This run uses the ASAP7 PDK with modified .lib files. The gates' delay, capacitance and power values were changed, so the results differ from those of the original ASAP7. The other PDK files (.lef, .gds, wire RC) are unchanged.

===== src/rtl/pwm_pkg.sv =====
// Shared definitions for the PWM capture block: default counter width
// and the measurement FSM state encoding.
package pwm_pkg;

  // Base counter width, matching the PWM generator duty width.
  localparam int CNT_W_DEFAULT = 12;

  // Measurement FSM: wait for a first rise, then track the high and low phases.
  typedef enum logic [1:0] {
    WAIT_RISE = 2'd0,
    HIGH      = 2'd1,
    LOW       = 2'd2
  } pwm_state_e;

endpackage


===== src/rtl/pwm_sync.sv =====
// Input conditioning for pwm_capture: a 2-flop synchronizer, an optional
// glitch filter, and rise/fall detection against a one-cycle delayed level.
// Build option: define PWM_CAPTURE_FILTER_EN to require three consecutive
// identical synchronized samples before the level may change.
module pwm_sync (
  input  logic clk,
  input  logic rst,
  input  logic pwm_in,
  output logic level,
  output logic rise,
  output logic fall
);

  logic sync1_r;
  logic sync2_r;
  logic level_r;
  logic level_d_r;

  // Two-flop synchronizer for the asynchronous PWM input.
  always_ff @(posedge clk) begin
    if (rst) begin
      sync1_r <= 1'b0;
      sync2_r <= 1'b0;
    end else begin
      sync1_r <= pwm_in;
      sync2_r <= sync1_r;
    end
  end

`ifdef PWM_CAPTURE_FILTER_EN
  logic hist1_r;
  logic hist2_r;

  // Level follows the synchronized input only after three identical samples.
  always_ff @(posedge clk) begin
    if (rst) begin
      hist1_r <= 1'b0;
      hist2_r <= 1'b0;
      level_r <= 1'b0;
    end else begin
      hist1_r <= sync2_r;
      hist2_r <= hist1_r;
      if ((sync2_r == hist1_r) && (hist1_r == hist2_r)) begin
        level_r <= sync2_r;
      end else begin
        level_r <= level_r;
      end
    end
  end
`else
  // Unfiltered: level is a registered copy of the synchronizer output.
  always_ff @(posedge clk) begin
    if (rst) begin
      level_r <= 1'b0;
    end else begin
      level_r <= sync2_r;
    end
  end
`endif

  // Delayed copy of the level, used for edge detection.
  always_ff @(posedge clk) begin
    if (rst) begin
      level_d_r <= 1'b0;
    end else begin
      level_d_r <= level_r;
    end
  end

  assign level = level_r;
  assign rise  = level_r & ~level_d_r;
  assign fall  = ~level_r & level_d_r;

endmodule


===== src/rtl/pwm_capture.sv =====
// PWM duty/period capture. Measures rising edge to rising edge and reports
// the high time and period of each complete cycle with a one-cycle valid.
// Counters saturate; reaching saturation flags a stuck input instead.
// Build option: PWM_CAPTURE_FILTER_EN enables the input glitch filter.
module pwm_capture
  import pwm_pkg::*;
#(
  parameter int CNT_W = CNT_W_DEFAULT
) (
  input  logic           clk,
  input  logic           rst,
  input  logic           pwm_in,
  output logic [CNT_W:0] duty,
  output logic [CNT_W:0] period,
  output logic           valid,
  output logic           stuck_hi,
  output logic           stuck_lo,
  output logic           level
);

  localparam int MW = CNT_W + 1;
  localparam logic [MW-1:0] CNT_MAX  = {MW{1'b1}};
  localparam logic [MW-1:0] CNT_ONE  = {{(MW-1){1'b0}}, 1'b1};
  localparam logic [MW-1:0] CNT_ZERO = {MW{1'b0}};

  // Saturating increment: holds at all-ones instead of wrapping.
  function automatic logic [MW-1:0] sat_inc(input logic [MW-1:0] v);
    if (v == CNT_MAX) begin
      return v;
    end else begin
      return v + CNT_ONE;
    end
  endfunction

  logic          level_s;
  logic          rise_s;
  logic          fall_s;
  logic          sat_s;
  logic          capture_s;
  logic          stuck_set_s;
  pwm_state_e    state_r;
  pwm_state_e    state_nxt_s;
  logic [MW-1:0] period_cnt_r;
  logic [MW-1:0] high_cnt_r;
  logic [MW-1:0] duty_r;
  logic [MW-1:0] period_r;
  logic          valid_r;
  logic          stuck_hi_r;
  logic          stuck_lo_r;

  pwm_sync u_sync (
    .clk    (clk),
    .rst    (rst),
    .pwm_in (pwm_in),
    .level  (level_s),
    .rise   (rise_s),
    .fall   (fall_s)
  );

  assign sat_s = (period_cnt_r == CNT_MAX);

  // FSM state register.
  always_ff @(posedge clk) begin
    if (rst) begin
      state_r <= WAIT_RISE;
    end else begin
      state_r <= state_nxt_s;
    end
  end

  // FSM next state: a rise always wins over saturation in the same cycle.
  always_comb begin
    state_nxt_s = state_r;
    case (state_r)
      WAIT_RISE: begin
        if (rise_s) begin
          state_nxt_s = HIGH;
        end else begin
          state_nxt_s = WAIT_RISE;
        end
      end
      HIGH: begin
        if (rise_s) begin
          state_nxt_s = HIGH;
        end else if (sat_s) begin
          state_nxt_s = WAIT_RISE;
        end else if (fall_s) begin
          state_nxt_s = LOW;
        end else begin
          state_nxt_s = HIGH;
        end
      end
      LOW: begin
        if (rise_s) begin
          state_nxt_s = HIGH;
        end else if (sat_s) begin
          state_nxt_s = WAIT_RISE;
        end else begin
          state_nxt_s = LOW;
        end
      end
      default: begin
        state_nxt_s = WAIT_RISE;
      end
    endcase
  end

  // FSM outputs: capture on a rise that closes a full period, stuck on saturation.
  always_comb begin
    capture_s   = 1'b0;
    stuck_set_s = 1'b0;
    case (state_r)
      WAIT_RISE: begin
        capture_s   = 1'b0;
        stuck_set_s = 1'b0;
      end
      HIGH: begin
        capture_s   = 1'b0;
        stuck_set_s = sat_s & ~rise_s;
      end
      LOW: begin
        capture_s   = rise_s;
        stuck_set_s = sat_s & ~rise_s;
      end
      default: begin
        capture_s   = 1'b0;
        stuck_set_s = 1'b0;
      end
    endcase
  end

  // Period and high-time counters; the rise cycle itself counts as one.
  always_ff @(posedge clk) begin
    if (rst) begin
      period_cnt_r <= CNT_ZERO;
      high_cnt_r   <= CNT_ZERO;
    end else if (rise_s) begin
      period_cnt_r <= CNT_ONE;
      high_cnt_r   <= CNT_ONE;
    end else if ((state_r == WAIT_RISE) || stuck_set_s) begin
      period_cnt_r <= CNT_ZERO;
      high_cnt_r   <= CNT_ZERO;
    end else begin
      period_cnt_r <= sat_inc(period_cnt_r);
      if (level_s) begin
        high_cnt_r <= sat_inc(high_cnt_r);
      end else begin
        high_cnt_r <= high_cnt_r;
      end
    end
  end

  // Registered results, valid pulse and stuck flags.
  always_ff @(posedge clk) begin
    if (rst) begin
      duty_r     <= CNT_ZERO;
      period_r   <= CNT_ZERO;
      valid_r    <= 1'b0;
      stuck_hi_r <= 1'b0;
      stuck_lo_r <= 1'b0;
    end else begin
      valid_r <= capture_s;
      if (capture_s) begin
        duty_r   <= high_cnt_r;
        period_r <= period_cnt_r;
      end else begin
        duty_r   <= duty_r;
        period_r <= period_r;
      end
      if (rise_s) begin
        stuck_hi_r <= 1'b0;
        stuck_lo_r <= 1'b0;
      end else if (stuck_set_s) begin
        stuck_hi_r <= level_s;
        stuck_lo_r <= ~level_s;
      end else begin
        stuck_hi_r <= stuck_hi_r;
        stuck_lo_r <= stuck_lo_r;
      end
    end
  end

  assign duty     = duty_r;
  assign period   = period_r;
  assign valid    = valid_r;
  assign stuck_hi = stuck_hi_r;
  assign stuck_lo = stuck_lo_r;
  assign level    = level_s;

endmodule

===== config.mk =====
export PLATFORM = asap7
export DESIGN_NAME = pwm_capture
export DESIGN_NICKNAME = d
export VERILOG_FILES = /design/src/rtl/pwm_pkg.sv /design/src/rtl/pwm_sync.sv /design/src/rtl/pwm_capture.sv
export SDC_FILE = /design/constraint.sdc
export NUM_CORES = 1
export LEC_CHECK = 0
export BUFFER_PORTS_ARGS = -buffer_cell BUFx2_ASAP7_75t_R
export CORE_AREA = 1 1 10 9.3
export CORNER = TC
export CTS_BUF_LIST = BUFx8_ASAP7_75t_R
export DETAILED_ROUTE_END_ITERATION = 16
export DIE_AREA = 0 0 11 10.3
export PLACE_DENSITY = 0.81
export REMOVE_ABC_BUFFERS = 1
export SETUP_SLACK_MARGIN = 40.0
export SYNTH_ARGS = -nofsm -noshare
export SYNTH_HDL_FRONTEND = slang
export SYNTH_SLANG_ARGS = --single-unit
export TC_NLDM_LIB_FILES = /design/modified/asap7sc7p5t_AO_RVT_TT_nldm_211120.lib /design/modified/asap7sc7p5t_INVBUF_RVT_TT_nldm_220122.lib /design/modified/asap7sc7p5t_OA_RVT_TT_nldm_211120.lib /design/modified/asap7sc7p5t_SIMPLE_RVT_TT_nldm_211120.lib /design/modified/asap7sc7p5t_SEQ_RVT_TT_nldm_220123.lib

===== constraint.sdc =====
# times in ps, capacitances in fF
create_clock -name clk -period 273 [get_ports clk]
set_input_delay 27.3 -clock clk [delete_from_list [all_inputs] [get_ports clk]]
set_output_delay 27.3 -clock clk [all_outputs]
set_load 2 [all_outputs]

===== asap7_excerpts/config.mk =====
# Some lines of asap7/config.mk
# The design's config.mk overrides what is set with ?=.
export DONT_USE_CELLS          = *x1p*_ASAP7* *xp*_ASAP7*
export DONT_USE_CELLS          += SDF* ICG*
export PLACE_DENSITY ?= 0.60
export MIN_ROUTING_LAYER       ?= M2
export MIN_CLK_ROUTING_LAYER   ?= M4
export MAX_ROUTING_LAYER       ?= M7

===== asap7_excerpts/tech.lef =====
# Some lines of asap7/lef/asap7_tech_1x_201209.lef
LAYER M2
  TYPE ROUTING ;
  DIRECTION HORIZONTAL ;
  WIDTH 0.018 ;
  PITCH 0.045 0.036 ;
END M2
LAYER M3
  TYPE ROUTING ;
  DIRECTION VERTICAL ;
  PITCH 0.036 ;
  WIDTH 0.018 ;
END M3
LAYER M4
  TYPE ROUTING ;
  DIRECTION HORIZONTAL ;
  PITCH 0.048 ;
  WIDTH 0.024 ;
END M4
LAYER M5
  TYPE ROUTING ;
  DIRECTION VERTICAL ;
  PITCH 0.048 ;
  WIDTH 0.024 ;
END M5
LAYER M6
  TYPE ROUTING ;
  DIRECTION HORIZONTAL ;
  PITCH 0.064 ;
  WIDTH 0.032 ;
END M6
LAYER M7
  TYPE ROUTING ;
  DIRECTION VERTICAL ;
  PITCH 0.064 ;
  WIDTH 0.032 ;
  TYPE ROUTING ;
  DIRECTION VERTICAL ;
END M7
# Some lines of asap7/lef/asap7sc7p5t_28_R_1x_220121a.lef
SITE asap7sc7p5t
  CLASS CORE ;
  SIZE 0.054 BY 0.270 ;
END asap7sc7p5t

===== asap7_excerpts/setRC.tcl =====
# Some lines of asap7/setRC.tcl
# Resistance in kohm and capacitance in fF, per um of wire. Final timing uses extracted values instead.
set_layer_rc -layer M2 -resistance 4.62311E-02 -capacitance 1.84542E-01
set_layer_rc -layer M3 -resistance 3.63251E-02 -capacitance 1.53955E-01
set_layer_rc -layer M4 -resistance 2.03083E-02 -capacitance 1.89434E-01
set_layer_rc -layer M5 -resistance 1.93005E-02 -capacitance 1.71593E-01
set_layer_rc -layer M6 -resistance 1.18619E-02 -capacitance 1.76146E-01
set_layer_rc -layer M7 -resistance 1.25311E-02 -capacitance 1.47030E-01
set_wire_rc -signal -resistance 3.23151E-02 -capacitance 1.73323E-01
set_wire_rc -clock -resistance 5.13971E-02 -capacitance 1.44549E-01

===== asap7_excerpts/modified/cells.lib =====
/* modified .lib: these are not the original PDK's values */
/* An excerpt, not the whole library; the values are the modified ones that the flow read. It holds,
   for a selection of cell families, the type with the most instances after synthesis of run 1. It
   also covers part of the worst setup path after layout of run 1. Some of that path's arcs have
   their delay table, with only the index points near the path's slews and loads. Where several
   tables fit an arc's edges, the slowest sets its delay; tables that set no delay on this path are
   left out. The other tables are samples, cut to their first index points. Units and nominal
   conditions, the same in each file, are given once. Everything else is left out. */
/* /design/modified/asap7sc7p5t_AO_RVT_TT_nldm_211120.lib (modified) */
library (asap7sc7p5t_AO_RVT_TT_nldm_211120) {
  delay_model : table_lookup;
  capacitive_load_unit (1,ff);
  leakage_power_unit : "1pW";
  time_unit : "1ps";
  voltage_unit : "1V";
  input_threshold_pct_fall : 50;
  input_threshold_pct_rise : 50;
  nom_voltage : 0.7;
  output_threshold_pct_fall : 50;
  output_threshold_pct_rise : 50;
  slew_lower_threshold_pct_fall : 10;
  slew_lower_threshold_pct_rise : 10;
  slew_upper_threshold_pct_fall : 90;
  slew_upper_threshold_pct_rise : 90;
  lu_table_template (delay_template_7x7_x1) {
    variable_1 : input_net_transition;
    variable_2 : total_output_net_capacitance;
  }
  cell (AO21x1_ASAP7_75t_R) {
    area : 0.08748;
    leakage_power () {
      value : 111.626;
    }
    pin (Y) {
      direction : output;
      function : "(A1 * A2) + (B)";
      max_capacitance : 46.08;
      timing () {
        related_pin : "A1";
        timing_sense : positive_unate;
        timing_type : combinational;
        cell_rise (delay_template_7x7_x1) {
          index_1 ("5, 10, 20");
          index_2 ("0.72, 1.44");
          values ( \
            "12.4531, 14.8973", \
            "13.2806, 15.7236", \
            "14.8005, 17.2461" \
          );
        }
      }
    }
    pin (A1) {
      direction : input;
      capacitance : 0.717272;
    }
    pin (A2) {
      direction : input;
      capacitance : 0.735326;
    }
    pin (B) {
      direction : input;
      capacitance : 0.736251;
    }
  }
}
/* /design/modified/asap7sc7p5t_INVBUF_RVT_TT_nldm_220122.lib (modified) */
library (asap7sc7p5t_INVBUF_RVT_TT_nldm_211120) {
  lu_table_template (delay_template_7x7_x1) {
    variable_1 : input_net_transition;
    variable_2 : total_output_net_capacitance;
  }
  power_lut_template (power_template_7x7_x1) {
    variable_1 : input_transition_time;
    variable_2 : total_output_net_capacitance;
  }
  cell (BUFx2_ASAP7_75t_R) {
    area : 0.0729;
    leakage_power () {
      value : 107.777;
    }
    pin (Y) {
      direction : output;
      function : "A";
      max_capacitance : 92.16;
    }
    pin (A) {
      direction : input;
      capacitance : 0.550307;
    }
  }
  cell (BUFx4_ASAP7_75t_R) {
    area : 0.10206;
    pin (Y) {
      direction : output;
      function : "A";
      max_capacitance : 184.32;
      timing () {
        related_pin : "A";
        timing_sense : positive_unate;
        timing_type : combinational;
        cell_fall (delay_template_7x7_x1) {
          index_1 ("5, 10, 20");
          index_2 ("23.04, 46.08");
          values ( \
            "32.7035, 46.3461", \
            "33.8933, 47.5442", \
            "36.4503, 50.1073" \
          );
        }
      }
    }
    pin (A) {
      direction : input;
      capacitance : 0.554914;
    }
  }
  cell (INVx1_ASAP7_75t_R) {
    area : 0.04374;
    leakage_power () {
      value : 33.7648;
    }
    pin (Y) {
      direction : output;
      function : "!A";
      max_capacitance : 46.08;
      timing () {
        related_pin : "A";
        timing_sense : negative_unate;
        timing_type : combinational;
        cell_fall (delay_template_7x7_x1) {
          index_1 ("40, 80, 160");
          index_2 ("2.88, 5.76, 11.52");
          values ( \
            "24.829, 35.3995, 54.1915", \
            "33.5286, 47.6139, 68.7166", \
            "44.8092, 64.3656, 93.0505" \
          );
        }
      }
      internal_power () {
        related_pin : "A";
        rise_power (power_template_7x7_x1) {
          index_1 ("5, 10, 20");
          index_2 ("0.72, 1.44, 2.88");
          values ( \
            "0.124008, 0.127252, 0.129444", \
            "0.118562, 0.121623, 0.12256", \
            "0.116652, 0.118587, 0.122434" \
          );
        }
      }
    }
    pin (A) {
      direction : input;
      capacitance : 0.886497;
    }
  }
}
/* /design/modified/asap7sc7p5t_OA_RVT_TT_nldm_211120.lib (modified) */
library (asap7sc7p5t_OA_RVT_TT_nldm_211120) {
  lu_table_template (delay_template_7x7_x1) {
    variable_1 : input_net_transition;
    variable_2 : total_output_net_capacitance;
  }
  power_lut_template (power_template_7x7_x1) {
    variable_1 : input_transition_time;
    variable_2 : total_output_net_capacitance;
  }
  cell (OA211x2_ASAP7_75t_R) {
    area : 0.11664;
    leakage_power () {
      value : 134.679;
    }
    pin (Y) {
      direction : output;
      function : "(A1 * B * C) + (A2 * B * C)";
      max_capacitance : 92.16;
      timing () {
        related_pin : "B";
        timing_sense : positive_unate;
        timing_type : combinational;
        when : "(A1 * !A2 * C)";
        cell_rise (delay_template_7x7_x1) {
          index_1 ("10, 20, 40");
          index_2 ("1.44, 2.88");
          values ( \
            "23.3725, 26.8103", \
            "25.3577, 28.7939", \
            "29.2784, 32.6513" \
          );
        }
      }
      internal_power () {
        related_pin : "C";
        when : "(!A1 * A2 * B)";
        rise_power (power_template_7x7_x1) {
          index_1 ("5, 10");
          index_2 ("1.44, 2.88");
          values ( \
            "0.286448, 0.295857", \
            "0.283448, 0.293069" \
          );
        }
      }
    }
    pin (A1) {
      direction : input;
      capacitance : 0.737019;
    }
    pin (A2) {
      direction : input;
      capacitance : 0.780531;
    }
    pin (B) {
      direction : input;
      capacitance : 0.594656;
    }
    pin (C) {
      direction : input;
      capacitance : 0.610726;
    }
  }
}
/* /design/modified/asap7sc7p5t_SIMPLE_RVT_TT_nldm_211120.lib (modified) */
library (asap7sc7p5t_SIMPLE_RVT_TT_nldm_211120) {
  lu_table_template (delay_template_7x7_x1) {
    variable_1 : input_net_transition;
    variable_2 : total_output_net_capacitance;
  }
  cell (AND3x1_ASAP7_75t_R) {
    area : 0.08748;
    leakage_power () {
      value : 61.4636;
    }
    pin (Y) {
      direction : output;
      function : "(A * B * C)";
      max_capacitance : 46.08;
      timing () {
        related_pin : "A";
        timing_sense : positive_unate;
        timing_type : combinational;
        cell_rise (delay_template_7x7_x1) {
          index_1 ("5, 10");
          index_2 ("0.72, 1.44, 2.88");
          values ( \
            "26.2838, 30.8227, 38.585", \
            "27.8388, 32.4344, 40.1076" \
          );
        }
      }
    }
    pin (A) {
      direction : input;
      capacitance : 0.648731;
    }
    pin (B) {
      direction : input;
      capacitance : 0.608317;
    }
    pin (C) {
      direction : input;
      capacitance : 0.607519;
    }
  }
  cell (NAND2x1_ASAP7_75t_R) {
    area : 0.08748;
    leakage_power () {
      value : 100.359;
    }
    pin (Y) {
      direction : output;
      function : "(!A) + (!B)";
      max_capacitance : 46.08;
      timing () {
        related_pin : "B";
        timing_sense : negative_unate;
        timing_type : combinational;
        cell_rise (delay_template_7x7_x1) {
          index_1 ("40, 80, 160");
          index_2 ("0.72, 1.44");
          values ( \
            "12.0876, 15.3084", \
            "16.4238, 20.8736", \
            "22.7774, 28.7582" \
          );
        }
      }
    }
    pin (A) {
      direction : input;
      capacitance : 1.0991;
    }
    pin (B) {
      direction : input;
      capacitance : 1.09927;
    }
  }
  cell (NOR2x1_ASAP7_75t_R) {
    area : 0.08748;
    leakage_power () {
      value : 101.758;
    }
    pin (Y) {
      direction : output;
      function : "(!A * !B)";
      max_capacitance : 46.08;
      timing () {
        related_pin : "A";
        timing_sense : negative_unate;
        timing_type : combinational;
        cell_rise (delay_template_7x7_x1) {
          index_1 ("5, 10, 20");
          index_2 ("0.72, 1.44, 2.88");
          values ( \
            "9.59102, 12.4904, 18.2021", \
            "11.1448, 14.0671, 19.8085", \
            "13.6119, 16.8636, 22.6358" \
          );
        }
      }
    }
    pin (A) {
      direction : input;
      capacitance : 1.01137;
    }
    pin (B) {
      direction : input;
      capacitance : 1.02735;
    }
  }
  cell (OR3x1_ASAP7_75t_R) {
    area : 0.08748;
    leakage_power () {
      value : 109.653;
    }
    pin (Y) {
      direction : output;
      function : "(A) + (B) + (C)";
      max_capacitance : 46.08;
    }
    pin (A) {
      direction : input;
      capacitance : 0.66249;
    }
    pin (B) {
      direction : input;
      capacitance : 0.619429;
    }
    pin (C) {
      direction : input;
      capacitance : 0.61975;
    }
  }
  cell (OR4x1_ASAP7_75t_R) {
    area : 0.10206;
    pin (Y) {
      direction : output;
      function : "(A) + (B) + (C) + (D)";
      max_capacitance : 46.08;
      timing () {
        related_pin : "D";
        timing_sense : positive_unate;
        timing_type : combinational;
        cell_fall (delay_template_7x7_x1) {
          index_1 ("10, 20, 40, 80");
          index_2 ("0.72, 1.44");
          values ( \
            "26.3792, 29.22", \
            "27.6843, 30.5397", \
            "30.0728, 32.9199", \
            "33.5007, 36.4367" \
          );
        }
      }
    }
    pin (A) {
      direction : input;
      capacitance : 0.667716;
    }
    pin (B) {
      direction : input;
      capacitance : 0.618078;
    }
    pin (C) {
      direction : input;
      capacitance : 0.61351;
    }
    pin (D) {
      direction : input;
      capacitance : 0.6353;
    }
  }
  cell (XNOR2x2_ASAP7_75t_R) {
    area : 0.16038;
    leakage_power () {
      value : 215.249;
    }
    pin (Y) {
      direction : output;
      function : "(A * B) + (!A * !B)";
      max_capacitance : 92.16;
      timing () {
        related_pin : "A";
        timing_sense : positive_unate;
        timing_type : combinational;
        when : "B";
        cell_rise (delay_template_7x7_x1) {
          index_1 ("5, 10, 20");
          index_2 ("1.44, 2.88, 5.76");
          values ( \
            "23.4613, 27.4207, 34.2203", \
            "24.6983, 28.6572, 35.4582", \
            "27.1069, 31.0527, 37.8284" \
          );
        }
      }
    }
    pin (A) {
      direction : input;
      capacitance : 1.245;
    }
    pin (B) {
      direction : input;
      capacitance : 1.20365;
    }
  }
}
/* /design/modified/asap7sc7p5t_SEQ_RVT_TT_nldm_220123.lib (modified) */
library (asap7sc7p5t_SEQ_RVT_TT_nldm_220123) {
  lu_table_template (delay_template_7x7) {
    variable_1 : input_net_transition;
    variable_2 : total_output_net_capacitance;
  }
  power_lut_template (passive_power_template_7x1) {
    variable_1 : input_transition_time;
  }
  cell (DFFHQNx1_ASAP7_75t_R) {
    area : 0.2916;
    leakage_power () {
      value : 218.25;
    }
    pin (QN) {
      direction : output;
      function : "IQN";
      max_capacitance : 46.08;
    }
    pin (CLK) {
      direction : input;
      capacitance : 0.602915;
      internal_power () {
        when : "(!D * !QN)";
        fall_power (passive_power_template_7x1) {
          index_1 ("5, 10, 20");
          values ( \
            "0.929616, 0.924056, 0.9145" \
          );
        }
      }
    }
    pin (D) {
      direction : input;
      capacitance : 0.709704;
    }
    ff (IQN,IQNN) {
      clocked_on : "CLK";
      next_state : "!D";
    }
  }
  cell (DFFHQNx2_ASAP7_75t_R) {
    area : 0.30618;
    pin (QN) {
      direction : output;
      function : "IQN";
      max_capacitance : 92.16;
      timing () {
        related_pin : "CLK";
        timing_sense : non_unate;
        timing_type : rising_edge;
        cell_rise (delay_template_7x7) {
          index_1 ("5, 10, 20");
          index_2 ("5.76, 11.52");
          values ( \
            "58.4208, 70.6217", \
            "59.9207, 72.1239", \
            "62.6733, 74.8765" \
          );
        }
      }
    }
    pin (CLK) {
      direction : input;
      capacitance : 0.603071;
    }
    pin (D) {
      direction : input;
      capacitance : 0.709967;
    }
    ff (IQN,IQNN) {
      clocked_on : "CLK";
      next_state : "!D";
    }
  }
}

(results with the modified .lib)
== Word-level counts from Yosys, hierarchy flattened ==
Index checks and enable logic that the tools add are counted.

* Add/subtract/negate cells: 2
* Multipliers: 0
* $lt $le $gt $ge: 0
* Divide/modulo/power cells: 0
* Bitwise logic cells: 7
* Shifts and indexed selects: 0
* Equality and inequality tests: 6
* Reduce and logical (&&, ||, !) cells: 8
* Mux-type cells: 16

{| class="wikitable"
|+ Operators by type and width
! cell !! count
|-
| adder 13 x 1 -> 13 bit, second input constant || 2
|-
| equality test 13 bit, second input constant || 2
|-
| 2-to-1 mux 1 bit || 10
|-
| 2-to-1 mux 2 bit || 5
|-
| case mux 2 bit (3 select lines) || 1
|-
| inverter 1 bit || 4
|-
| AND reduction 2 bit || 2
|-
| OR reduction 2 bit || 2
|-
| AND 1 bit || 3
|-
| != test 3 x 2 -> 1 bit, second input constant || 1
|-
| != test 3 bit, second input constant || 1
|-
| nonzero test 3 bit || 1
|-
| OR reduction 3 bit || 1
|-
| equality test 2 x 1 -> 1 bit, second input constant || 1
|-
| equality test 2 bit, second input constant || 1
|-
| logical NOT 2 bit || 1
|-
| logical OR 1 bit || 1
|}

* Bits in latches: 0
* Bits of input ports: 3
* Register bits after elaboration: 61
* Logic and storage cells: 53
* RAM bits: 0
* ROM bits: 0
* Memories: 0

== Logic depth before layout (Yosys ltp) ==
Gate-level depths: netlist of run 1.

* Depth in word-level cells: 8
* Gate-level depth with buffers: 7
* Depth with buffers taken out: 4

== Modules after synthesis ==
Synthesis of run 1 repeated with hierarchy kept, for this count alone.

* Cell total of the unflattened synthesis: 286
* Area, all modules: 38.827 µm²

{| class="wikitable"
|+ Modules (own cells, without submodules)
! module !! cells each !! area an instance (µm²) !! instances
|-
| pwm_capture || 274 || 36.946 || 1
|-
| pwm_sync || 12 || 1.881 || 1
|}

== Least setup slack after synthesis of run 1 ==
OpenSTA, ideal clock, no wires.

* Path type: register to register
* Start: reg period_cnt_r[2]
* End: reg stuck_lo_r (netlist: stuck_lo)
* Path slack: 61.7 ps
* Data arrival time: 193.7 ps
* Required time: 255.4 ps
* Cell stages (with the launch flop): 6
* Library setup time: 17.6 ps
* Cell sequence: DFFHQNx1 OR4x2 BUFx3 OR4x1 NAND2x1 AND3x2

* Word-level cells in the longest chain between the ends: 3

{| class="wikitable"
|+ RTL lines
! element !! line !! source
|-
| start: declaration || pwm_capture.sv:43 || <nowiki>logic [MW-1:0] period_cnt_r;</nowiki>
|-
| start signal: assignment || pwm_capture.sv:144 || <nowiki>period_cnt_r <= sat_inc(period_cnt_r);</nowiki>
|-
| equality test 13 bit || pwm_capture.sv:60 || <nowiki>assign sat_s = (period_cnt_r == CNT_MAX);</nowiki>
|-
| AND 1 bit || pwm_capture.sv:119, pwm_capture.sv:123 ||
|-
| 2-to-1 mux 1 bit || - ||
|-
| end signal: assignment || pwm_capture.sv:175 || <nowiki>stuck_lo_r <= ~level_s;</nowiki>
|-
| end signal: assignment || pwm_capture.sv:178 || <nowiki>stuck_lo_r <= stuck_lo_r;</nowiki>
|-
| end: declaration || pwm_capture.sv:49 || <nowiki>logic stuck_lo_r;</nowiki>
|}

Every way passes these cells.
A chain may end at the register's enable or synchronous reset.

== Worst setup path in the final report of run 1 ==
* Start: reg state_r[0]
* End: reg duty_r[7] (netlist: duty[7])

* Word-level cells in the longest chain between the ends: 2

{| class="wikitable"
|+ RTL lines
! element !! line !! source
|-
| start: declaration || pwm_capture.sv:41 || <nowiki>pwm_state_e state_r;</nowiki>
|-
| start signal: assignment || pwm_capture.sv:67 || <nowiki>state_r <= state_nxt_s;</nowiki>
|-
| equality test 2 bit || pwm_capture.sv:112 || <nowiki>case (state_r)</nowiki>
|-
| 2-to-1 mux 1 bit || pwm_capture.sv:112 ||
|-
| end signal: assignment || pwm_capture.sv:164 || <nowiki>duty_r <= high_cnt_r;</nowiki>
|-
| end signal: assignment || pwm_capture.sv:167 || <nowiki>duty_r <= duty_r;</nowiki>
|-
| end: declaration || pwm_capture.sv:45 || <nowiki>logic [MW-1:0] duty_r;</nowiki>
|}

Every way passes these cells.

== Use of the excerpt's cells after synthesis of run 1 ==
{| class="wikitable"
|+ Cells by type
! library cell !! count !! area of all instances (µm²)
|-
| INVx1 || 63 || 2.756
|-
| DFFHQNx1 || 61 || 17.788
|-
| OA211x2 || 37 || 4.316
|-
| NAND2x1 || 29 || 2.537
|-
| OR3x1 || 20 || 1.750
|-
| BUFx2 || 15 || 1.094
|-
| NOR2x1 || 12 || 1.050
|-
| OR4x1 || 11 || 1.123
|-
| AND3x1 || 10 || 0.875
|-
| AO21x1 || 9 || 0.787
|-
| XNOR2x2 || 2 || 0.321
|-
| types not in the excerpt (22) || 61 || 8.092
|-
| total || 330 || 42.486
|}

== Worst setup path after layout of run 1, arc by arc ==
With extracted wires. A load is pins plus wire; the timer also models wire resistance, so a delay can differ from the table's value at that load.

* Path type: register to register
* Clock arrival at the launching flip-flop: 36.0 ps

{| class="wikitable"
|+ Arc by arc
! library cell !! arc !! edge in and out !! input wire delay (ps) !! input transition (ps) !! load (fF) !! arc delay (ps)
|-
| DFFHQNx2 || CLK to QN || rise to rise || 0.0 || 11.1 || 8.77 || 66.3
|-
| INVx1 || A to Y || rise to fall || 0.8 || 47.8 || 3.15 || 27.5
|-
| OR4x1 || D to Y || fall to fall || 0.2 || 32.4 || 1.39 || 31.8
|-
| BUFx4 || A to Y || fall to fall || 0.1 || 13.3 || 42.37 || 39.8
|-
| NAND2x1 || B to Y || fall to rise || 10.6 || 71.1 || 0.79 || 15.8
|-
| OA211x2 || B to Y || rise to rise || 0.1 || 16.7 || 0.76 || 23.1
|}

* Data arrival time: 252.2 ps
* Required time: 298.3 ps
* Path slack: 46.1 ps

(results with the modified .lib)
==> run metrics, run 1 <==
CTS sink cnt=about 60; Max-cap violations=0; DIE WIDTH=11 um; CTS tree=built; Rows=30; die area=113 sq um; Vias=2843; Pwr Density=between 10000 and 15000 nW/um^2; Hold Crit Class=input pin to flop; M3 WL=303 um; leakage=0.0415 uW; Syn. warnings=1; M4 wire len=62 um; Cell Area, Synth=approximately 42 sq um; synthesized instance count=between 300 and 400; worst endpoint data arrival time=between 200 and 300 ps; Clock Skews=about 2.5 ps; final antenna-violating net count=0; worst reg2reg endpoint=duty[7]$_SDFFE_PP0P_; hold_buf cts=0; Required @ worst endpoint=a little under 300 ps; Synth Register Bits=slightly above 60; Layout area overhead=13.3%; max_slew headroom=73.6%; Unique masters post-synth=33; Starting Density=between 50% and 60%; Final Cycle Share=between 80% and 90%; H-tree depth=3; final cell count without fillers=428; Total Routed Length=between 600 and 700 um; RSZ-0062 raised after global routing=no; Mean Syn Cell Area=between 0.1 and 0.15 sq um; IO Count=33; status=complete, no violations; number of diodes=0; cts bufs inserted=9; Least-Margin Pin Slew=~84 ps; main flop type after synthesis=DFFHQNx1; Remaining DRCs=0; Via density=between 6 and 7; Critical Path Sink Type=flop; top area cells in the synthesized netlist=DFFHQNx1 42%, OA211x2 10%, INVx1 6.5%; most common cell in the netlist=INVx1; top-area cell type share of the netlist area=41.9%; Max Freq=roughly 4.4 GHz; crit path max fanout=40; Worst R2R Path Depth=5; hold slack=between 10 and 15 ps; RD Place Congestion=0.577; Root Driver=BUFx8; PortBufs=32; Final Slew Violations=0; Hold Fails Final Rpt=0; origin of the critical flop-to-flop path=state_r[0]$_SDFF_PP0_; total grt overflow=0; Die Ht=10.3 um; Register Area=approximately 18 sq um; Final Util=roughly two thirds; worst skew pair latency=around 37 ps; Hold Crit Start=rst; Placed Cells=just over 400; Core Box Area=72.6 sq um; layout net count=~370; Worst Setup SP=state_r[0]$_SDFF_PP0_; Clock Path Buffers=2; pin count of the biggest net entering global routing=just over 40; Reg clk slew, reported paths=11 ps; share of layout cells above drive strength 1=between 30% and 40%; DP HPWL=462 um; setup TNS=0 ps; wl on M2=280 um; worst hold path cell count=2; sequential fraction of the synthesis area=roughly two fifths; Synth async-reset ratio=0%; GR Util All Layers=7.29%; first-pass GRT wire length=~1100 um; DR WL/cell=approximately 1.5 um; Fill cells=380; top post-synthesis cells by count=63 x INVx1, 61 x DFFHQNx1, 37 x OA211x2; First DRT Iteration DRCs=between 90 and 100; startpoint class of the critical path=flop; top sig layer=M5; VDD IR max=between 3 and 4 mV; vias in the first global route=2603; reg2reg setup slack=46 ps; Worst Hold Path EP=u_sync.level_d_r$_SDFF_PP0_; Setup CP Type=flop to flop; first drt pass iteration count=4; final setup vio count=0; largest area contributor in the netlist=DFFHQNx1; min Tclk post-route=~230 ps; Multi-input gate area=about 20 sq um
==> registers in the layout, indices dropped and copies added, names as in the netlist <==
name              cells
state_r               2
stuck_hi              1
u_sync.level          1
period               13
stuck_lo              1
u_sync.level_d_r      1
duty                 13
valid                 1
period_cnt_r         13
high_cnt_r           13
u_sync.sync2_r        1
u_sync.sync1_r        1
==> area by class of cell <==
| cell class | instances | share of cell area, % |
|---|---|---|
| repair buffers | 46 | 7.66 |
| clock buffers | 10 | 3.63 |
| flip-flops and latches | 61 | 37.0 |
| inverters | 64 | 5.84 |
| clock inverters | 4 | 0.424 |
| well taps | 60 | 3.63 |
| multi-input cells | 183 | 41.8 |
==> timing repair <==
action / in CTS / in global routing
setup buffers: 0 / 6
pin swaps: 1 / 1
resized for setup: 1 / 1
setup endpoints to repair: 24 / 17
==> logic make-up after synthesis <==
logic type,synth area share [%]
compound gates,21.2
buf+inv,10.7
flops,41.9
simple gates,25.4
xor+xnor,0.755
==> stage by stage <==
step	power (uW)	area, sq um	setup slack, ps
floorplan	456	40.8	-46.7
detailed placement	459	45.6	29.6
CTS	671	47.6	40.0
global placement	459	45.6	34.4
finish	667	48.2	46.1
global route	678	48.2	40.3
==> where the power goes <==
group / switching [uW] / internal [uW] / leakage [uW] / total (uW)
combinational: 6.72 / 4.81 / 0.0268 / 11.6
sequential: 1.57 / 436 / 0.0127 / 437
clock: 110 / 109 / 0.00199 / 219
==> metal layers <==
layer / GRT usage (%) / vias to the layer above
M4: 3.35 / 25
M6: 0 / 0
M2: 17.3 / 1503
M3: 12.9 / 138
M1: - / 1177
M5: 2.36 / 0
M7: 0 / -
==> critical path, stage by stage (launching register included) <==
cell and delay [ps]:
DFFHQNx2 66, INVx1 28, OR4x1 32, BUFx4 40
NAND2x1 16, OA211x2 23
==> worst max-delay path by stage <==
stage	endpoint	slack (ps)	cells past startpoint
floorplan	duty[0]$_SDFFE_PP0P_	-47	3
global placement	duty[8]$_SDFFE_PP0P_	34	5
detailed placement	duty[7]$_SDFFE_PP0P_	30	5
CTS	high_cnt_r[6]$_SDFFE_PP0P_	40	5
global route	high_cnt_r[6]$_SDFFE_PP0P_	40	5
finish	duty[7]$_SDFFE_PP0P_	46	5
==> cell usage in the layout, fill, tap and decap left out, drive strengths merged, types with 5 or more instances in the layout <==
master,n
AND3,16
AO21,9
AO31,5
BUF,56
DFFHQN,61
INV,68
NAND2,29
NOR2,12
OA21,6
OA211,37
OAI21,5
OR2,6
OR3,21
OR4,13
Note: power is estimated with default switching activity, not from simulation.
==> inputs of run 2 (changes only) <==
CORE_AREA = 1 1 10.4 9.7   (was 1 1 10 9.3)
DIE_AREA = 0 0 11.4 10.7   (was 0 0 11 10.3)
PLACE_DENSITY = 0.78   (was 0.81)
clock period = 199 ps   (was 273 ps; I/O delays follow)
(results with the modified .lib)
==> run 2 against run 1 <==
Net effect: clock power grew 46%; hold slack lost 7.2 ps; clock skew grew 0.16 ps; critical endpoint is now period_cnt_r[9]$_SDFFE_PP0N_.
==> run metrics, run 2 (synthesized netlist as in run 1, its figures left out) <==
RSZ-0062 raised after global routing=yes (was no); Clock Skews=2.69 ps (was 2.54 ps); Least-Margin Pin Slew=68.5 ps (was 84.4 ps); First DRT Iteration DRCs=48 (was 93); DP HPWL=539 um (was 462 um); Hold Crit Class=input pin to flop (unchanged); wl on M2=346 um (was 280 um); final setup vio count=0 (unchanged); Hold Fails Final Rpt=0 (unchanged); Max Freq=5.07 GHz (was 4.41 GHz); Core Box Area=78.2 sq um (was 72.6 sq um); startpoint class of the critical path=flop (unchanged); Root Driver=BUFx8 (unchanged); M4 wire len=88 um (was 62 um); commonest non-fill, non-tap cell in the layout=BUFx3 (was INVx1); Reg clk slew, reported paths=11 ps (about the same); first drt pass iteration count=3 (was 4); share of layout cells above drive strength 1=53.0% (was 36.1%); Final Cycle Share=99.2% (was 83.1%); final antenna-violating net count=0 (unchanged); switching share of total power=19.1% (was 17.7%); number of diodes=0 (unchanged); Rows=31 (was 30); RD Place Congestion=0.578 (was 0.577); vias in the first global route=3011 (was 2603); layout net count=449 (was 368); clock network power share=34.1% (was 32.8%); setup TNS=0 ps (unchanged); Die Ht=10.7 um (was 10.3 um); crit path max fanout=6 (was 40); H-tree depth=3 (unchanged); most frequent cells in the layout=77 x BUFx3, 63 x INVx1, 61 x DFFHQNx1, 37 x OA211x2, 35 x BUFx2 (was 65 x INVx1, 60 x DFFHQNx1, 37 x OA211x2, 32 x BUFx2, 29 x NAND2x1); Flop pwr share=63.6% (was 65.5%); Layout area overhead=35.3% (was 13.3%); DR WL/cell=1.74 um (was 1.54 um); Placed Cells=456 (was 408); Starting Density=54.3% (was 58.5%); Combinational Power Share=2.4% (was 1.7%); max_slew headroom=78.6% (was 73.6%); Final Util=73.5% (was 66.3%); pre-CTS setup slack=0.532 ps (was 29.6 ps); GR Util All Layers=8.36% (was 7.29%); total grt overflow=0 (unchanged); Via density=6.52 (was 6.64); Required @ worst endpoint=223 ps (was 298 ps); worst skew pair latency=37 ps (about the same); cts bufs inserted=9 (unchanged); die area=122 sq um (was 113 sq um); Int Power=760 uW (was 550 uW); Vias=3343 (was 2843); Critical Path Sink Type=flop (unchanged); Clock Path Buffers=2 (unchanged); first-pass GRT wire length=1340 um (was 1110 um); DIE WIDTH=11.4 um (was 11 um); Worst Setup SP=period_cnt_r[3]$_SDFFE_PP0N_ (was state_r[0]$_SDFF_PP0_); leakage=0.0588 uW (was 0.0415 uW); Remaining DRCs=0 (unchanged); VDD IR max=5.88 mV (was 3.89 mV); origin of the critical flop-to-flop path=period_cnt_r[3]$_SDFFE_PP0N_ (was state_r[0]$_SDFF_PP0_); worst setup margin=1.64 ps (was 46.1 ps); Hold Crit Start=pwm_in (was rst); Final Slew Violations=0 (unchanged); Pwr Density=16300 nW/um^2 (was 13900 nW/um^2); Setup CP Type=flop to flop (unchanged); pin count of the biggest net entering global routing=18 (was 41); Total Routed Length=893 um (was 661 um); CTS sink cnt=61 (unchanged); M3 WL=433 um (was 303 um); status=complete, no violations (unchanged); CTS tree=built (unchanged); final cell count without fillers=513 (was 428); Psw=179 uW (was 118 uW); Max-cap violations=0 (unchanged); min Tclk post-route=197 ps (was 227 ps); Tot Pwr=939 uW (was 667 uW); IO Count=33 (unchanged); worst endpoint data arrival time=222 ps (was 252 ps); PortBufs=32 (unchanged)
-- run 2: changes by cell type in the layout (fill, tap and decap cells not counted), moves of 2 or more --
cell	before	now
NAND2x2	0	11
OR4x1	11	8
BUFx2	32	35
BUFx6f	2	15
BUFx3	11	77
INVx3	0	2
NOR2x1	12	7
INVx1	65	63
OR4x2	2	5
NAND2x1	29	18
NOR2x2	0	5
-- run 2: path summary, 6_finish.rpt --
| kind | cells after the start | to | slack (ps) |
|---|---|---|---|
| worst max-delay path | 6 | period_cnt_r[9]$_SDFFE_PP0N_ | 2 |
| worst min-delay path | 2 | u_sync.sync1_r$_SDFF_PP0_ | 5 |
| worst max register to register | 6 | period_cnt_r[9]$_SDFFE_PP0N_ | 2 |
| worst min register to register | 1 | u_sync.level$_SDFF_PP0_ | 44 |
-- run 2: critical path: stages (launching register included) --
cell and delay, ps:
DFFHQNx1 46, OR4x2 46, BUFx3 18, BUFx6f 11, NOR2x2 12, AO31x2 17
AND3x1 33
-- run 2: cell type report --
class	instances	area [sq um]
clock buffers	10	1.75
clock inverters	6	0.350
fillers	349	20.7
inverters	64	2.87
multi-input cells	183	21.4
flip-flops and latches	61	17.8
well taps	62	1.81
repair buffers	127	11.5
-- run 2: power groups by stage --
stage	clock network (uW)	registers [uW]	logic, uW
floorplan	0	614	11.1
global placement	0	612	19.3
detailed placement	0	613	19.4
CTS	320	598	21.3
global route	332	597	22.8
finish	320	597	22.1
-- run 2: what timing repair did --
item | in CTS | in global routing
setup endpoints to repair | 58 | 58
hold endpoints to repair | 0 | 0
pin swaps | 31 | 22
hold buffers | 0 | 0
resized for setup | 22 | 20
setup buffers | 27 | 9
cloned | 5 | 0
-- run 2: through the flow --
step                cell area [sq um]  hold slack [ps]
floorplan                        40.8             17.5
global placement                 49.9             43.3
detailed placement               49.9             43.7
CTS                              55.7             3.98
global route                     57.5             4.21
finish                           57.5             4.86
-- run 2: layer usage --
layer	global-route usage, %	vias up	share of wire (%)
M7	0	-	0
M6	0	0	0
M5	2.82	0	2.8
M4	2.25	27	9.9
M3	16.2	204	48
M2	19.4	1771	39
M1	-	1341	-
